`src/rtl/fetch_pkg.sv`:
```
// rtl/fetch_pkg.sv - shared constants for the instruction fetch stage
// RV32 base opcodes and instruction field bit positions.
package fetch_pkg;

  localparam int ILEN = 32;

  localparam logic [6:0] OP_LUI    = 7'b0110111;
  localparam logic [6:0] OP_JAL    = 7'b1101111;
  localparam logic [6:0] OP_BRANCH = 7'b1100011;
  localparam logic [6:0] OP_LOAD   = 7'b0000011;
  localparam logic [6:0] OP_STORE  = 7'b0100011;
  localparam logic [6:0] OP_IMM    = 7'b0010011;
  localparam logic [6:0] OP_REG    = 7'b0110011;

  localparam int OPCODE_LSB = 0;
  localparam int RD_LSB     = 7;
  localparam int FUNCT3_LSB = 12;
  localparam int RS1_LSB    = 15;
  localparam int RS2_LSB    = 20;
  localparam int FUNCT7_LSB = 25;
  localparam int IMM_LSB    = 7;

endpackage

```
`src/rtl/fetch_fifo.sv`:
```
// rtl/fetch_fifo.sv - synchronous FIFO holding fetched {pc, word} entries
// Flush has priority over push/pop; the head reads as zero while empty.
module fetch_fifo #(
  parameter int WIDTH = 64,
  parameter int DEPTH = 4
) (
  input  logic                     clk,
  input  logic                     rst_n,
  input  logic                     push_i,
  input  logic [WIDTH-1:0]         data_i,
  input  logic                     pop_i,
  input  logic                     flush_i,
  output logic [WIDTH-1:0]         head_o,
  output logic                     full_o,
  output logic                     empty_o,
  output logic [$clog2(DEPTH):0]   count_o
);

  localparam int AW = $clog2(DEPTH);
  localparam int CW = AW + 1;

  logic [WIDTH-1:0] mem_q [DEPTH];
  logic [AW-1:0]    wr_ptr_q, wr_ptr_d, rd_ptr_q, rd_ptr_d;
  logic [CW-1:0]    count_q, count_d;
  logic             do_push, do_pop;

  assign empty_o = (count_q == '0);
  assign full_o  = (count_q == CW'(DEPTH));
  assign count_o = count_q;
  assign do_pop  = pop_i && !empty_o;
  // A full queue still accepts a push when the head leaves in the same cycle.
  assign do_push = push_i && (!full_o || do_pop);

  always_comb begin
    wr_ptr_d = wr_ptr_q;
    rd_ptr_d = rd_ptr_q;
    count_d  = count_q;
    if (flush_i) begin
      wr_ptr_d = '0;
      rd_ptr_d = '0;
      count_d  = '0;
    end else begin
      if (do_push) wr_ptr_d = wr_ptr_q + AW'(1);
      if (do_pop)  rd_ptr_d = rd_ptr_q + AW'(1);
      count_d = count_q + CW'(do_push) - CW'(do_pop);
    end
  end

  always_ff @(posedge clk or negedge rst_n) begin
    if (!rst_n) begin
      wr_ptr_q <= '0;
      rd_ptr_q <= '0;
      count_q  <= '0;
    end else begin
      wr_ptr_q <= wr_ptr_d;
      rd_ptr_q <= rd_ptr_d;
      count_q  <= count_d;
    end
  end

  always_ff @(posedge clk) begin
    if (do_push && !flush_i) mem_q[wr_ptr_q] <= data_i;
  end

  assign head_o = empty_o ? '0 : mem_q[rd_ptr_q];

endmodule

```
`src/rtl/fetch_queue.sv`:
```
// rtl/fetch_queue.sv - sequential-PC instruction fetch with queued, pre-split output
// Tracks outstanding fetches and discards responses orphaned by a redirect.
module fetch_queue
  import fetch_pkg::*;
#(
  parameter int              XLEN     = 32,
  parameter int              DEPTH    = 4,
  parameter logic [XLEN-1:0] RESET_PC = '0
) (
  input  logic            clk,
  input  logic            reset,
  output logic            mem_req_valid,
  input  logic            mem_req_ready,
  output logic [XLEN-1:0] mem_req_addr,
  input  logic            mem_rsp_valid,
  input  logic [XLEN-1:0] mem_rsp_data,
  input  logic            redirect_valid,
  input  logic [XLEN-1:0] redirect_pc,
  output logic            inst_valid,
  input  logic            inst_ready,
  output logic [XLEN-1:0] inst_word,
  output logic [XLEN-1:0] inst_pc,
  output logic [6:0]      inst_opcode,
  output logic [4:0]      inst_rd,
  output logic [2:0]      inst_funct3,
  output logic [4:0]      inst_rs1,
  output logic [4:0]      inst_rs2,
  output logic [6:0]      inst_funct7,
  output logic [24:0]     inst_imm_raw
);

  localparam int CW = $clog2(DEPTH) + 1;
  // Drops are not bounded by DEPTH: new fetches may issue while old ones drain.
  localparam int DW = CW + 4;

  logic [XLEN-1:0]   fetch_pc_q, fetch_pc_d, rsp_pc_q, rsp_pc_d;
  logic [CW-1:0]     outstanding_q, outstanding_d;
  logic [DW-1:0]     drop_q, drop_d;
  logic [CW-1:0]     fifo_count;
  logic [CW:0]       inflight;
  logic [2*XLEN-1:0] fifo_head;
  logic              fifo_full, fifo_empty;
  logic              req_fire, rsp_drop, rsp_take, pop;

  assign inflight      = {1'b0, fifo_count} + {1'b0, outstanding_q};
  assign mem_req_valid = reset && !redirect_valid && (inflight < (CW+1)'(DEPTH));
  assign mem_req_addr  = fetch_pc_q;
  assign req_fire      = mem_req_valid && mem_req_ready;
  assign rsp_drop      = mem_rsp_valid && (drop_q != '0);
  assign rsp_take      = mem_rsp_valid && (drop_q == '0) && (outstanding_q != '0);
  assign pop           = inst_valid && inst_ready && !redirect_valid;

  always_comb begin
    fetch_pc_d    = fetch_pc_q;
    rsp_pc_d      = rsp_pc_q;
    outstanding_d = outstanding_q;
    drop_d        = drop_q;
    if (redirect_valid) begin
      fetch_pc_d    = redirect_pc;
      rsp_pc_d      = redirect_pc;
      outstanding_d = '0;
      drop_d        = drop_q - DW'(rsp_drop) + DW'(outstanding_q) - DW'(rsp_take);
    end else begin
      if (req_fire) fetch_pc_d = fetch_pc_q + XLEN'(4);
      if (rsp_take) rsp_pc_d   = rsp_pc_q + XLEN'(4);
      if (rsp_drop) drop_d     = drop_q - DW'(1);
      outstanding_d = outstanding_q + CW'(req_fire) - CW'(rsp_take);
    end
  end

  always_ff @(posedge clk or negedge reset) begin
    if (!reset) begin
      fetch_pc_q    <= RESET_PC;
      rsp_pc_q      <= RESET_PC;
      outstanding_q <= '0;
      drop_q        <= '0;
    end else begin
      fetch_pc_q    <= fetch_pc_d;
      rsp_pc_q      <= rsp_pc_d;
      outstanding_q <= outstanding_d;
      drop_q        <= drop_d;
    end
  end

  fetch_fifo #(
    .WIDTH(2*XLEN),
    .DEPTH(DEPTH)
  ) u_fifo (
    .clk     (clk),
    .rst_n   (reset),
    .push_i  (rsp_take && !redirect_valid),
    .data_i  ({rsp_pc_q, mem_rsp_data}),
    .pop_i   (pop),
    .flush_i (redirect_valid),
    .head_o  (fifo_head),
    .full_o  (fifo_full),
    .empty_o (fifo_empty),
    .count_o (fifo_count)
  );

  assign inst_valid   = !fifo_empty;
  assign inst_word    = fifo_head[XLEN-1:0];
  assign inst_pc      = fifo_head[2*XLEN-1:XLEN];
  assign inst_opcode  = inst_word[OPCODE_LSB +: 7];
  assign inst_rd      = inst_word[RD_LSB +: 5];
  assign inst_funct3  = inst_word[FUNCT3_LSB +: 3];
  assign inst_rs1     = inst_word[RS1_LSB +: 5];
  assign inst_rs2     = inst_word[RS2_LSB +: 5];
  assign inst_funct7  = inst_word[FUNCT7_LSB +: 7];
  assign inst_imm_raw = inst_word[IMM_LSB +: 25];

  a_rsp_expected: assert property (@(posedge clk) disable iff (!reset)
    !(mem_rsp_valid && outstanding_q == '0 && drop_q == '0));

  a_no_overflow: assert property (@(posedge clk) disable iff (!reset)
    !(fifo_full && rsp_take && !pop && !redirect_valid));

endmodule

```
`config.mk`:
```
export PLATFORM = ihp-sg13g2
export DESIGN_NAME = fetch_queue
export DESIGN_NICKNAME = d
export VERILOG_FILES = /design/src/rtl/fetch_pkg.sv /design/src/rtl/fetch_fifo.sv /design/src/rtl/fetch_queue.sv
export SDC_FILE = /design/constraint.sdc
export NUM_CORES = 1
export LEC_CHECK = 0
export BUFFER_PORTS_ARGS = -buffer_cell sg13g2_buf_4
export CORE_UTILIZATION = 50
export CTS_CLUSTER_SIZE = 4
export DETAILED_ROUTE_END_ITERATION = 8
export PLACE_DENSITY = 0.72
export SYNTH_ARGS = -nofsm -noshare
export SYNTH_HDL_FRONTEND = slang
export SYNTH_SLANG_ARGS = --single-unit
```
`constraint.sdc`:
```
create_clock -name clk -period 2.1 [get_ports clk]
set_input_delay 0.315 -clock clk [delete_from_list [all_inputs] [get_ports clk]]
set_output_delay 0.315 -clock clk [all_outputs]
set_load 0.02 [all_outputs]
```
==> impl_metrics.env, run 1 <==
export IMPL_finalPower_w=0.0208
export IMPL_drt_total_wl_um=56900
export IMPL_boundaryPins=225
export IMPL_crit_buf_inv=4
export IMPL_wl_per_cell_um=30.5
export IMPL_taps=0
export IMPL_synthTopCellsByArea="dfrbpq_1 54%, mux2_1 16%, mux4_1 8.0%"
export IMPL_power_switching_w=0.00340
export IMPL_drtPass1Iterations=4
export IMPL_r2r_cells=7
export IMPL_grt_pass1_wl_um=89400
export IMPL_clock_sinks=335
export IMPL_synth_top_cell_by_area="dfrbpq_1"
export IMPL_internal_power_w=0.0174
export IMPL_h_tree_depth=4
export IMPL_fin_skew_ps=10.7
export IMPL_maxSlewHeadroom_pct=83.8
export IMPL_grt_start_max_net_pins=17
export IMPL_dp_hpwl_um=42800
export IMPL_fmax_mhz=527
export IMPL_gp_congestion=0.570
export IMPL_ys_ff_latch=335
export IMPL_min_from="redirect_pc[26]"
export IMPL_critPathSlowestCell="dfrbpq_1"
export IMPL_cp_top_family="buffers and inverters"
export IMPL_synth_area_mux_share_pct=24.0
export IMPL_synth_compound_area_share_pct=2.98
export IMPL_track_usage_pct=9.46
export IMPL_cp_num_cells=6
export IMPL_slew_violations=0
export IMPL_diodes=0
export IMPL_combPwrFrac_pct=4.9
export IMPL_drcViolationCount=0
export IMPL_core_region_area_um2=60600
export IMPL_synth_distinct_cells=35
export IMPL_vdd_drop_max_v=0.00744
export IMPL_crit_path_max_fanout=8
export IMPL_cp_startpoint="u_fifo.count_o[0]"
export IMPL_seqPwrFrac_pct=44.8
export IMPL_antenna_found_initial=0
export IMPL_overflow=0
export IMPL_critical_path_class="reg -> out"
export IMPL_cts_root_buffer="buf_8"
export IMPL_cpPeakStageDelay_ps=240
export IMPL_route_metal3_wl_um=26500
export IMPL_seq_area_frac_synth_pct=53.7
export IMPL_metal4WireLength_um=806
export IMPL_wl_metal2_um=29600
export IMPL_crit_chain="nor3_1 -> buf_2 -> buf_1 -> buf_1 -> nor2b_1 -> buf_4"
export IMPL_endpoint_kind="output port"
export IMPL_die_width_um=282
export IMPL_clockBufferDepth=3
export IMPL_clock_power_share_pct=50.2
export IMPL_rows=65
export IMPL_violations="max-fanout violations"
export IMPL_syn_to_final_growth_pct=30.5
export IMPL_synth_most_common_cell="dfrbpq_1"
export IMPL_synth_comb_area_leader="multiplexers"
export IMPL_synthTopCellsByCount="335 x dfrbpq_1, 270 x mux2_1, 138 x buf_1, 71 x nor2b_1, 64 x mux4_1"
export IMPL_cp_start_kind="flip-flop"
export IMPL_synth_ff_type="dfrbpq_1"
export IMPL_fin_crit_ps=1900
export IMPL_fin_cells=1869
export IMPL_yosys_area_share_simple_pct=9.59
export IMPL_netSwitchingFraction_pct=16.4
export IMPL_hold_viol=0
export IMPL_total_leakage_power_nw=1670
export IMPL_rsz0062_at_grt="false"
export IMPL_fin_setup_tns_ps=0
export IMPL_cp_common_cell="buf_1"
export IMPL_initial_core_util_pct=50.4
export IMPL_power_density_nw_per_um2=521
export IMPL_placed_cells=1755
export IMPL_syn_avg_cell_area_um2=23.0
export IMPL_drt_iter0_drc=447
export IMPL_ant_nets=0
export IMPL_cap_viol_max_count=0
export IMPL_cts_made_buffers=101
export IMPL_nNetsFinal=1928
export IMPL_first_global_vias=12271
export IMPL_hold_class="in -> reg"
export IMPL_status="complete, but fails checks"
export IMPL_cp_arrival_ps=1580
export IMPL_clk_pin_slew_ps=20
export IMPL_synthCells=1325
export IMPL_via_count=11028
export IMPL_yosys_warnings=1
export IMPL_final_layout_size_suffix_gt1_share_pct=20.9
export IMPL_worstPathRequired_ps=1780
export IMPL_r2r_start="rsp_pc_q[3]"
export IMPL_setup_viol=0
export IMPL_die_area_um2=79600
export IMPL_cts_tree="built"
export IMPL_syn_area_um2=30500
export IMPL_post_route_util_pct=65.8
export IMPL_synthXorXnorAreaFrac_pct=2.52
export IMPL_fin_crit_sh_pct=90.3
export IMPL_hold_depth=3
export IMPL_insertion_delay_ps=400
export IMPL_die_height_um=282
export IMPL_port_buffers=224
export IMPL_tightestPinTransition_ps=405
export IMPL_synth_top_area_share_pct=53.7
export IMPL_drv_fanout=1
export IMPL_vias_per_cell=5.90
==> placed cells by master, fill, tap and decap left out, types with 25 or more instances in the layout <==
cell / instances
dfrbpq_1: 334
mux2_1: 270
tiehi: 256
buf_4: 231
buf_16: 112
buf_1: 85
nor2b_1: 71
mux4_1: 64
o21ai_1: 51
nand2_1: 46
nor2_1: 39
nand3_1: 37
buf_2: 29
xor2_1: 27
xnor2_1: 26
a21oi_1: 25
and2_1: 25
==> flip-flops by register name, indices dropped and copies added, names as in the netlist <==
register / flops
u_fifo.wr_ptr_q: 2
u_fifo.count_o: 3
mem_req_addr: 31
u_fifo.rd_ptr_q: 2
rsp_pc_q: 31
u_fifo.mem_q: 256
drop_q: 7
outstanding_q: 3
==> tightest hold or removal path, stage by stage <==
cell     delay, ps
buf_4           60
nand2_1         40
o21ai_1         40
==> what timing repair did <==
action	CTS	global route
hold endpoints to repair	0	0
gates resized for setup	0	4
setup buffers	0	0
hold buffers	0	0
setup endpoints to repair	0	25
==> stage by stage <==
stage          cell area (um2)  hold WS, ps  worst slack [ps]
2_1_floorplan            32400          299               273
3_3_place_gp             34700          300               284
3_5_place_dp             34700          305               229
4_1_cts                  39900         64.9              39.6
5_1_grt                  39900         59.8              1.01
6_report                 39900         90.5               204
==> final cells by class <==
cell class | instances | area, um2
clock buffer | 113 | 5100
clock inverter | 1 | 5.44
fill | 2648 | 20700
inverter | 18 | 98.0
multi-input combinational | 792 | 11900
sequential | 335 | 16400
tie | 256 | 1860
timing repair buffer | 354 | 4450
==> cell families (layout without fill, tap and decap cells) <==
family	Yosys count	in the layout
DFF	335	335
muxes	334	334
and+or+nand+nor	311	311
buffers and inverters	197	486
AOI/OAI and AO/OA	94	94
xor gates and xnor gates	53	53
other	1	256
==> path summary, 6_finish.rpt <==
path                       slack [ps]             endpoint
max                               200        inst_word[10]
max reg2reg                       380         rsp_pc_q[16]
min                                90         rsp_pc_q[26]
min in group asynchronous         130     mem_req_addr[20]
max in group asynchronous         870    u_fifo.count_o[1]
min reg2reg                       310  u_fifo.mem_q[1][11]
==> power groups by stage <==
stage          Clock (W)  Combinational [W]  Sequential [W]
2_1_floorplan          0           0.000792         0.00924
3_3_place_gp           0           0.000986         0.00935
3_5_place_dp           0            0.00101         0.00936
4_1_cts           0.0105            0.00101         0.00930
5_1_grt           0.0108            0.00112         0.00934
6_report          0.0104            0.00102         0.00931
==> routing by layer <==
metal	share of wire (%)	global-route usage, %
Metal5	0	0
Metal4	1.4	0
Metal3	47	15.8
Metal2	52	22.8
No activity file was read; power rests on OpenSTA's default activity.
==> inputs of run 2 (changes only) <==
--- a/config.mk
+++ b/config.mk
@@ -12,4 +12,5 @@
 export PLACE_DENSITY = 0.72
 export SYNTH_ARGS = -nofsm -noshare
 export SYNTH_HDL_FRONTEND = slang
+export SYNTH_HIERARCHICAL = 1
 export SYNTH_SLANG_ARGS = --single-unit
==> impl_metrics.env, run 2 <==
export IMPL_grt_pass1_wl_um=89100
export IMPL_die_height_um=284
export IMPL_diodes=0
export IMPL_setup_viol=0
export IMPL_final_layout_size_suffix_gt1_share_pct=21.2
export IMPL_synthCells=1312
export IMPL_drt_total_wl_um=58500
export IMPL_cap_viol_max_count=0
export IMPL_syn_area_um2=31000
export IMPL_tightestPinTransition_ps=404
export IMPL_cts_tree="built"
export IMPL_fillers=2667
export IMPL_placed_cells=1772
export IMPL_initial_core_util_pct=50.7
export IMPL_port_buffers=224
export IMPL_fin_skew_ps=15.1
export IMPL_crit_path_max_fanout=8
export IMPL_mostFrequentLayoutCell="dfrbpq_1"
export IMPL_syn_avg_cell_area_um2=23.6
export IMPL_h_tree_depth=4
export IMPL_die_width_um=284
export IMPL_worstPathRequired_ps=1780
export IMPL_finalPower_w=0.0203
export IMPL_vias_per_cell=5.99
export IMPL_drtPass1Iterations=4
export IMPL_taps=0
export IMPL_insertion_delay_ps=410
export IMPL_via_count=11314
export IMPL_cts_made_buffers=101
export IMPL_dp_hpwl_um=43800
export IMPL_critical_path_class="reg -> out"
export IMPL_fmax_mhz=507
export IMPL_yosys_warnings=4
export IMPL_fin_cells=1889
export IMPL_hold_class="in -> reg"
export IMPL_nNetsFinal=1948
export IMPL_status="complete, but fails checks"
export IMPL_hold_depth=3
export IMPL_final_cell_mix="334 x dfrbpq_1, 268 x mux2_1, 256 x tiehi"
export IMPL_track_usage_pct=9.43
export IMPL_violations="max-fanout violations"
export IMPL_first_global_vias=12020
export IMPL_clk_pin_slew_ps=20
export IMPL_maxSlewHeadroom_pct=83.9
export IMPL_gp_congestion=0.512
export IMPL_fin_crit_ps=1970
export IMPL_overflow=0
export IMPL_regMostFlops="u_fifo/mem_q"
export IMPL_cts_root_buffer="buf_8"
export IMPL_drt_iter0_drc=453
export IMPL_ant_nets=0
export IMPL_drv_fanout=1
export IMPL_endpoint_kind="output port"
export IMPL_fin_crit_sh_pct=93.9
export IMPL_wl_per_cell_um=31.0
export IMPL_core_region_area_um2=61100
export IMPL_clockBufferDepth=3
export IMPL_boundaryPins=225
export IMPL_r2r_cells=8
export IMPL_grt_start_max_net_pins=17
export IMPL_syn_to_final_growth_pct=29.5
export IMPL_cp_arrival_ps=1660
export IMPL_hold_viol=0
export IMPL_rows=65
export IMPL_cp_start_kind="flip-flop"
export IMPL_die_area_um2=80600
export IMPL_total_leakage_power_nw=1680
export IMPL_power_density_nw_per_um2=505
export IMPL_slew_violations=0
export IMPL_antenna_found_initial=0
export IMPL_drcViolationCount=0
export IMPL_clock_sinks=335
export IMPL_largest_reg_flops=256
export IMPL_vdd_drop_max_v=0.0168
run 2: final timing paths:
path                                      from                  end  slack, ps
setup reg to reg                     drop_q[1]  u_fifo/mem_q[2][27]        160
min in group asynchronous                reset            drop_q[2]        130
setup / recovery             u_fifo/count_o[2]          inst_pc[14]        130
hold / removal                 redirect_pc[17]         rsp_pc_q[17]        100
hold reg to reg            u_fifo/mem_q[3][50]  u_fifo/mem_q[3][50]        310
max in group asynchronous                reset   u_fifo/rd_ptr_q[1]       1180
run 2: per-stage QoR:
step / setup WS, ps / TNS, ps / hold WS, ps / area (um2) / utilization (%)
global route: -2.71 / -2.71 / 30.9 / 40100 / 65.7
floorplan: 183 / 0 / 296 / 32800 / -
detailed placement: 175 / 0 / 310 / 35000 / 57.2
global placement: 221 / 0 / 308 / 35000 / 57.2
finish: 127 / 0 / 95.8 / 40100 / 65.7
CTS: 38.8 / 0 / 66.0 / 40100 / 65.6
run 2: what timing repair did:
item | 4_1_cts | 5_1_grt
resized for setup | 3 | 4
hold buffers | 0 | 0
pin swaps | 0 | 1
setup buffers | 0 | 3
endpoints found under the setup margin | 37 | 54
run 2: routing by layer:
| layer | vias to the layer above | track usage [%] | share of wire (%) | wire, um |
|---|---|---|---|---|
| Metal1 | 5885 | - | - | - |
| Metal2 | 5246 | 24.3 | 55 | 32300 |
| Metal3 | 181 | 14.3 | 43 | 25100 |
| Metal4 | 2 | 0.106 | 1.9 | 1120 |
| Metal5 | - | 0 | 0.0068 | 4 |
run 2: final cells by class:
type,count,area (um2),area share [%]
Sequential cell,335,16400,40.9
Multi-Input combinational cell,802,12100,30.3
Clock buffer,113,5100,12.7
Timing Repair Buffer,360,4480,11.2
Tie cell,256,1860,4.63
Inverter,22,120,0.299
Clock inverter,1,5.44,0.0136
run 2: worst max-delay path: stages, from the launching register on:
cell      delay (ps)
dfrbpq_1         250
nor3_2           250
buf_2            200
buf_2            180
buf_1            190
nor2b_1           90
buf_4            100
run 2: report_power, final:
group / switching, W / total [W] / internal (W)
Sequential: 0.000197 / 0.00908 / 0.00889
Combinational: 0.000416 / 0.000768 / 0.000351
Clock: 0.00268 / 0.0104 / 0.00773
==> inputs of run 3 (changes only) <==
--- a/config.mk
+++ b/config.mk
@@ -6,10 +6,10 @@
 export NUM_CORES = 1
 export LEC_CHECK = 0
 export BUFFER_PORTS_ARGS = -buffer_cell sg13g2_buf_4
-export CORE_UTILIZATION = 50
+export CORE_UTILIZATION = 58
 export CTS_CLUSTER_SIZE = 4
 export DETAILED_ROUTE_END_ITERATION = 8
-export PLACE_DENSITY = 0.72
+export PLACE_DENSITY = 0.82
 export SYNTH_ARGS = -nofsm -noshare
 export SYNTH_HDL_FRONTEND = slang
 export SYNTH_HIERARCHICAL = 1
==> impl_metrics.env, run 3 (synthesized netlist as in run 2, its figures left out) <==
export IMPL_status="complete, but fails checks"
export IMPL_violations="max-fanout violations"
export IMPL_mostFrequentLayoutCell="dfrbpq_1"
export IMPL_die_height_um=266
export IMPL_cts_root_buffer="buf_8"
export IMPL_antenna_found_initial=0
export IMPL_via_count=11587
export IMPL_post_route_worst_setup_slack_ps=149
export IMPL_setup_viol=0
export IMPL_fin_setup_tns_ps=0
export IMPL_hold_class="in -> async"
export IMPL_crit_path_max_fanout=8
export IMPL_slew_violations=0
export IMPL_busiest_layer="Metal2"
export IMPL_metal3_usage_pct=16.4
export IMPL_die_area_um2=70800
export IMPL_grt_start_max_net_pins=17
export IMPL_hold_viol=0
export IMPL_vias_per_cell=6.11
export IMPL_vdd_drop_max_v=0.00607
export IMPL_worstPathRequired_ps=1780
export IMPL_fillers=1806
export IMPL_cp_start_kind="flip-flop"
export IMPL_drt_total_wl_um=60200
export IMPL_nNetsFinal=1956
export IMPL_cts_tree="built"
export IMPL_clk_pin_slew_ps=20
export IMPL_initial_core_util_pct=59.3
export IMPL_diodes=0
export IMPL_die_width_um=266
export IMPL_metal4WireLength_um=1870
export IMPL_taps=0
export IMPL_drcViolationCount=0
export IMPL_wl_metal2_um=33400
export IMPL_drv_fanout=1
export IMPL_rsz0062_at_grt="false"
export IMPL_final_design_area_no_fill_um2=40100
export IMPL_maxSlewHeadroom_pct=82.0
export IMPL_critical_path_class="reg -> out"
export IMPL_metal2_usage_pct=28.7
export IMPL_h_tree_depth=4
export IMPL_overflow=0
export IMPL_boundaryPins=225
export IMPL_post_route_util_pct=76.7
export IMPL_use_metal4_pct=0.559
export IMPL_dp_hpwl_um=43400
export IMPL_first_global_vias=12357
export IMPL_clockBufferDepth=3
export IMPL_fin_crit_ps=1950
export IMPL_clock_power_share_pct=51.4
export IMPL_fin_cells=1897
export IMPL_place_area_um2=35000
export IMPL_regMostFlops="u_fifo/mem_q"
export IMPL_grt_pass1_wl_um=92100
export IMPL_largest_reg_flops=256
export IMPL_route_metal3_wl_um=24900
export IMPL_placed_cells=1781
export IMPL_gp_congestion=0.519
export IMPL_cap_viol_max_count=0
export IMPL_fin_skew_ps=9.39
export IMPL_clock_sinks=335
export IMPL_power_density_nw_per_um2=506
export IMPL_port_buffers=224
export IMPL_insertion_delay_ps=400
export IMPL_final_layout_size_suffix_gt1_share_pct=20.8
export IMPL_rows=60
export IMPL_preCtsSetupSlack_ps=237
export IMPL_syn_to_final_growth_pct=29.5
export IMPL_netSwitchingFraction_pct=16.4
export IMPL_cp_arrival_ps=1640
export IMPL_track_usage_pct=11.1
export IMPL_ant_nets=0
export IMPL_internal_power_w=0.0170
export IMPL_endpoint_kind="output port"
export IMPL_core_region_area_um2=52300
export IMPL_drtPass1Iterations=4
export IMPL_fmax_mhz=513
export IMPL_cts_made_buffers=101
export IMPL_power_switching_w=0.00332
export IMPL_seqPwrFrac_pct=44.8
export IMPL_total_leakage_power_nw=1160
export IMPL_drt_iter0_drc=643
export IMPL_final_cell_mix="334 x dfrbpq_1, 268 x mux2_1, 256 x tiehi"
export IMPL_wl_per_cell_um=31.7
export IMPL_fin_crit_sh_pct=92.9
export IMPL_tightestPinTransition_ps=452
export IMPL_combPwrFrac_pct=3.9
export IMPL_cts_hold_buf=0
-- run 3: power by group through the flow --
stage	combinational [W]	clock (W)	sequential, W
4_1_cts	0.000767	0.0105	0.00908
2_1_floorplan	0.000475	0	0.00909
3_3_place_gp	0.000735	0	0.00912
5_1_grt	0.000858	0.0107	0.00911
6_report	0.000784	0.0104	0.00908
3_5_place_dp	0.000756	0	0.00913
-- run 3: worst max-delay path, cell delays in order (launching register included) --
cell and delay, ps:
dfrbpq_2 270, buf_4 200, buf_1 220, mux4_1 210, nor2b_1 180, buf_4 160
-- run 3: per-layer routing --
metal	part of all wire (%)	vias to the layer above
Metal5	0.0066	-
Metal4	3.1	2
Metal2	56	5429
Metal3	41	257
Metal1	-	5899
-- run 3: cell type report --
type                    count  area, um2  share of cell area (%)
repair buffers            368       4470                    11.1
multi-input cells         802      12100                    30.3
tie cells                 256       1860                    4.63
clock inverters             1       5.44                  0.0136
flip-flops and latches    335      16400                    40.9
inverters                  22        120                   0.299
clock buffers             113       5100                    12.7
-- run 3: stage by stage --
| stage | hold WS (ps) | total power, W |
|---|---|---|
| after floorplan | 296 | 0.00956 |
| after global placement | 308 | 0.00986 |
| after detailed placement | 309 | 0.00989 |
| after CTS | 63.2 | 0.0203 |
| after global routing | 58.3 | 0.0207 |
| final | 98.4 | 0.0203 |
-- run 3: worst paths after layout --
check | start | end | slack, ps | cells past startpoint
max | u_fifo/rd_ptr_q[0] | inst_word[16] | 150 | 5
min | reset | mem_req_addr[13] | 100 | 1
max reg2reg | drop_q[1] | u_fifo/mem_q[2][27] | 190 | 8
min reg2reg | u_fifo/mem_q[1][43] | u_fifo/mem_q[1][43] | 310 | 1
max in group asynchronous | reset | mem_req_addr[5] | 730 | 6
min in group clk | redirect_pc[17] | rsp_pc_q[17] | 100 | 3
-- run 3: what timing repair did --
item | CTS | global route
resized for setup | 2 | 3
hold endpoints to repair | 0 | 0
setup buffers | 2 | 0
pin swaps | 1 | 0
setup endpoints to repair | 37 | 33
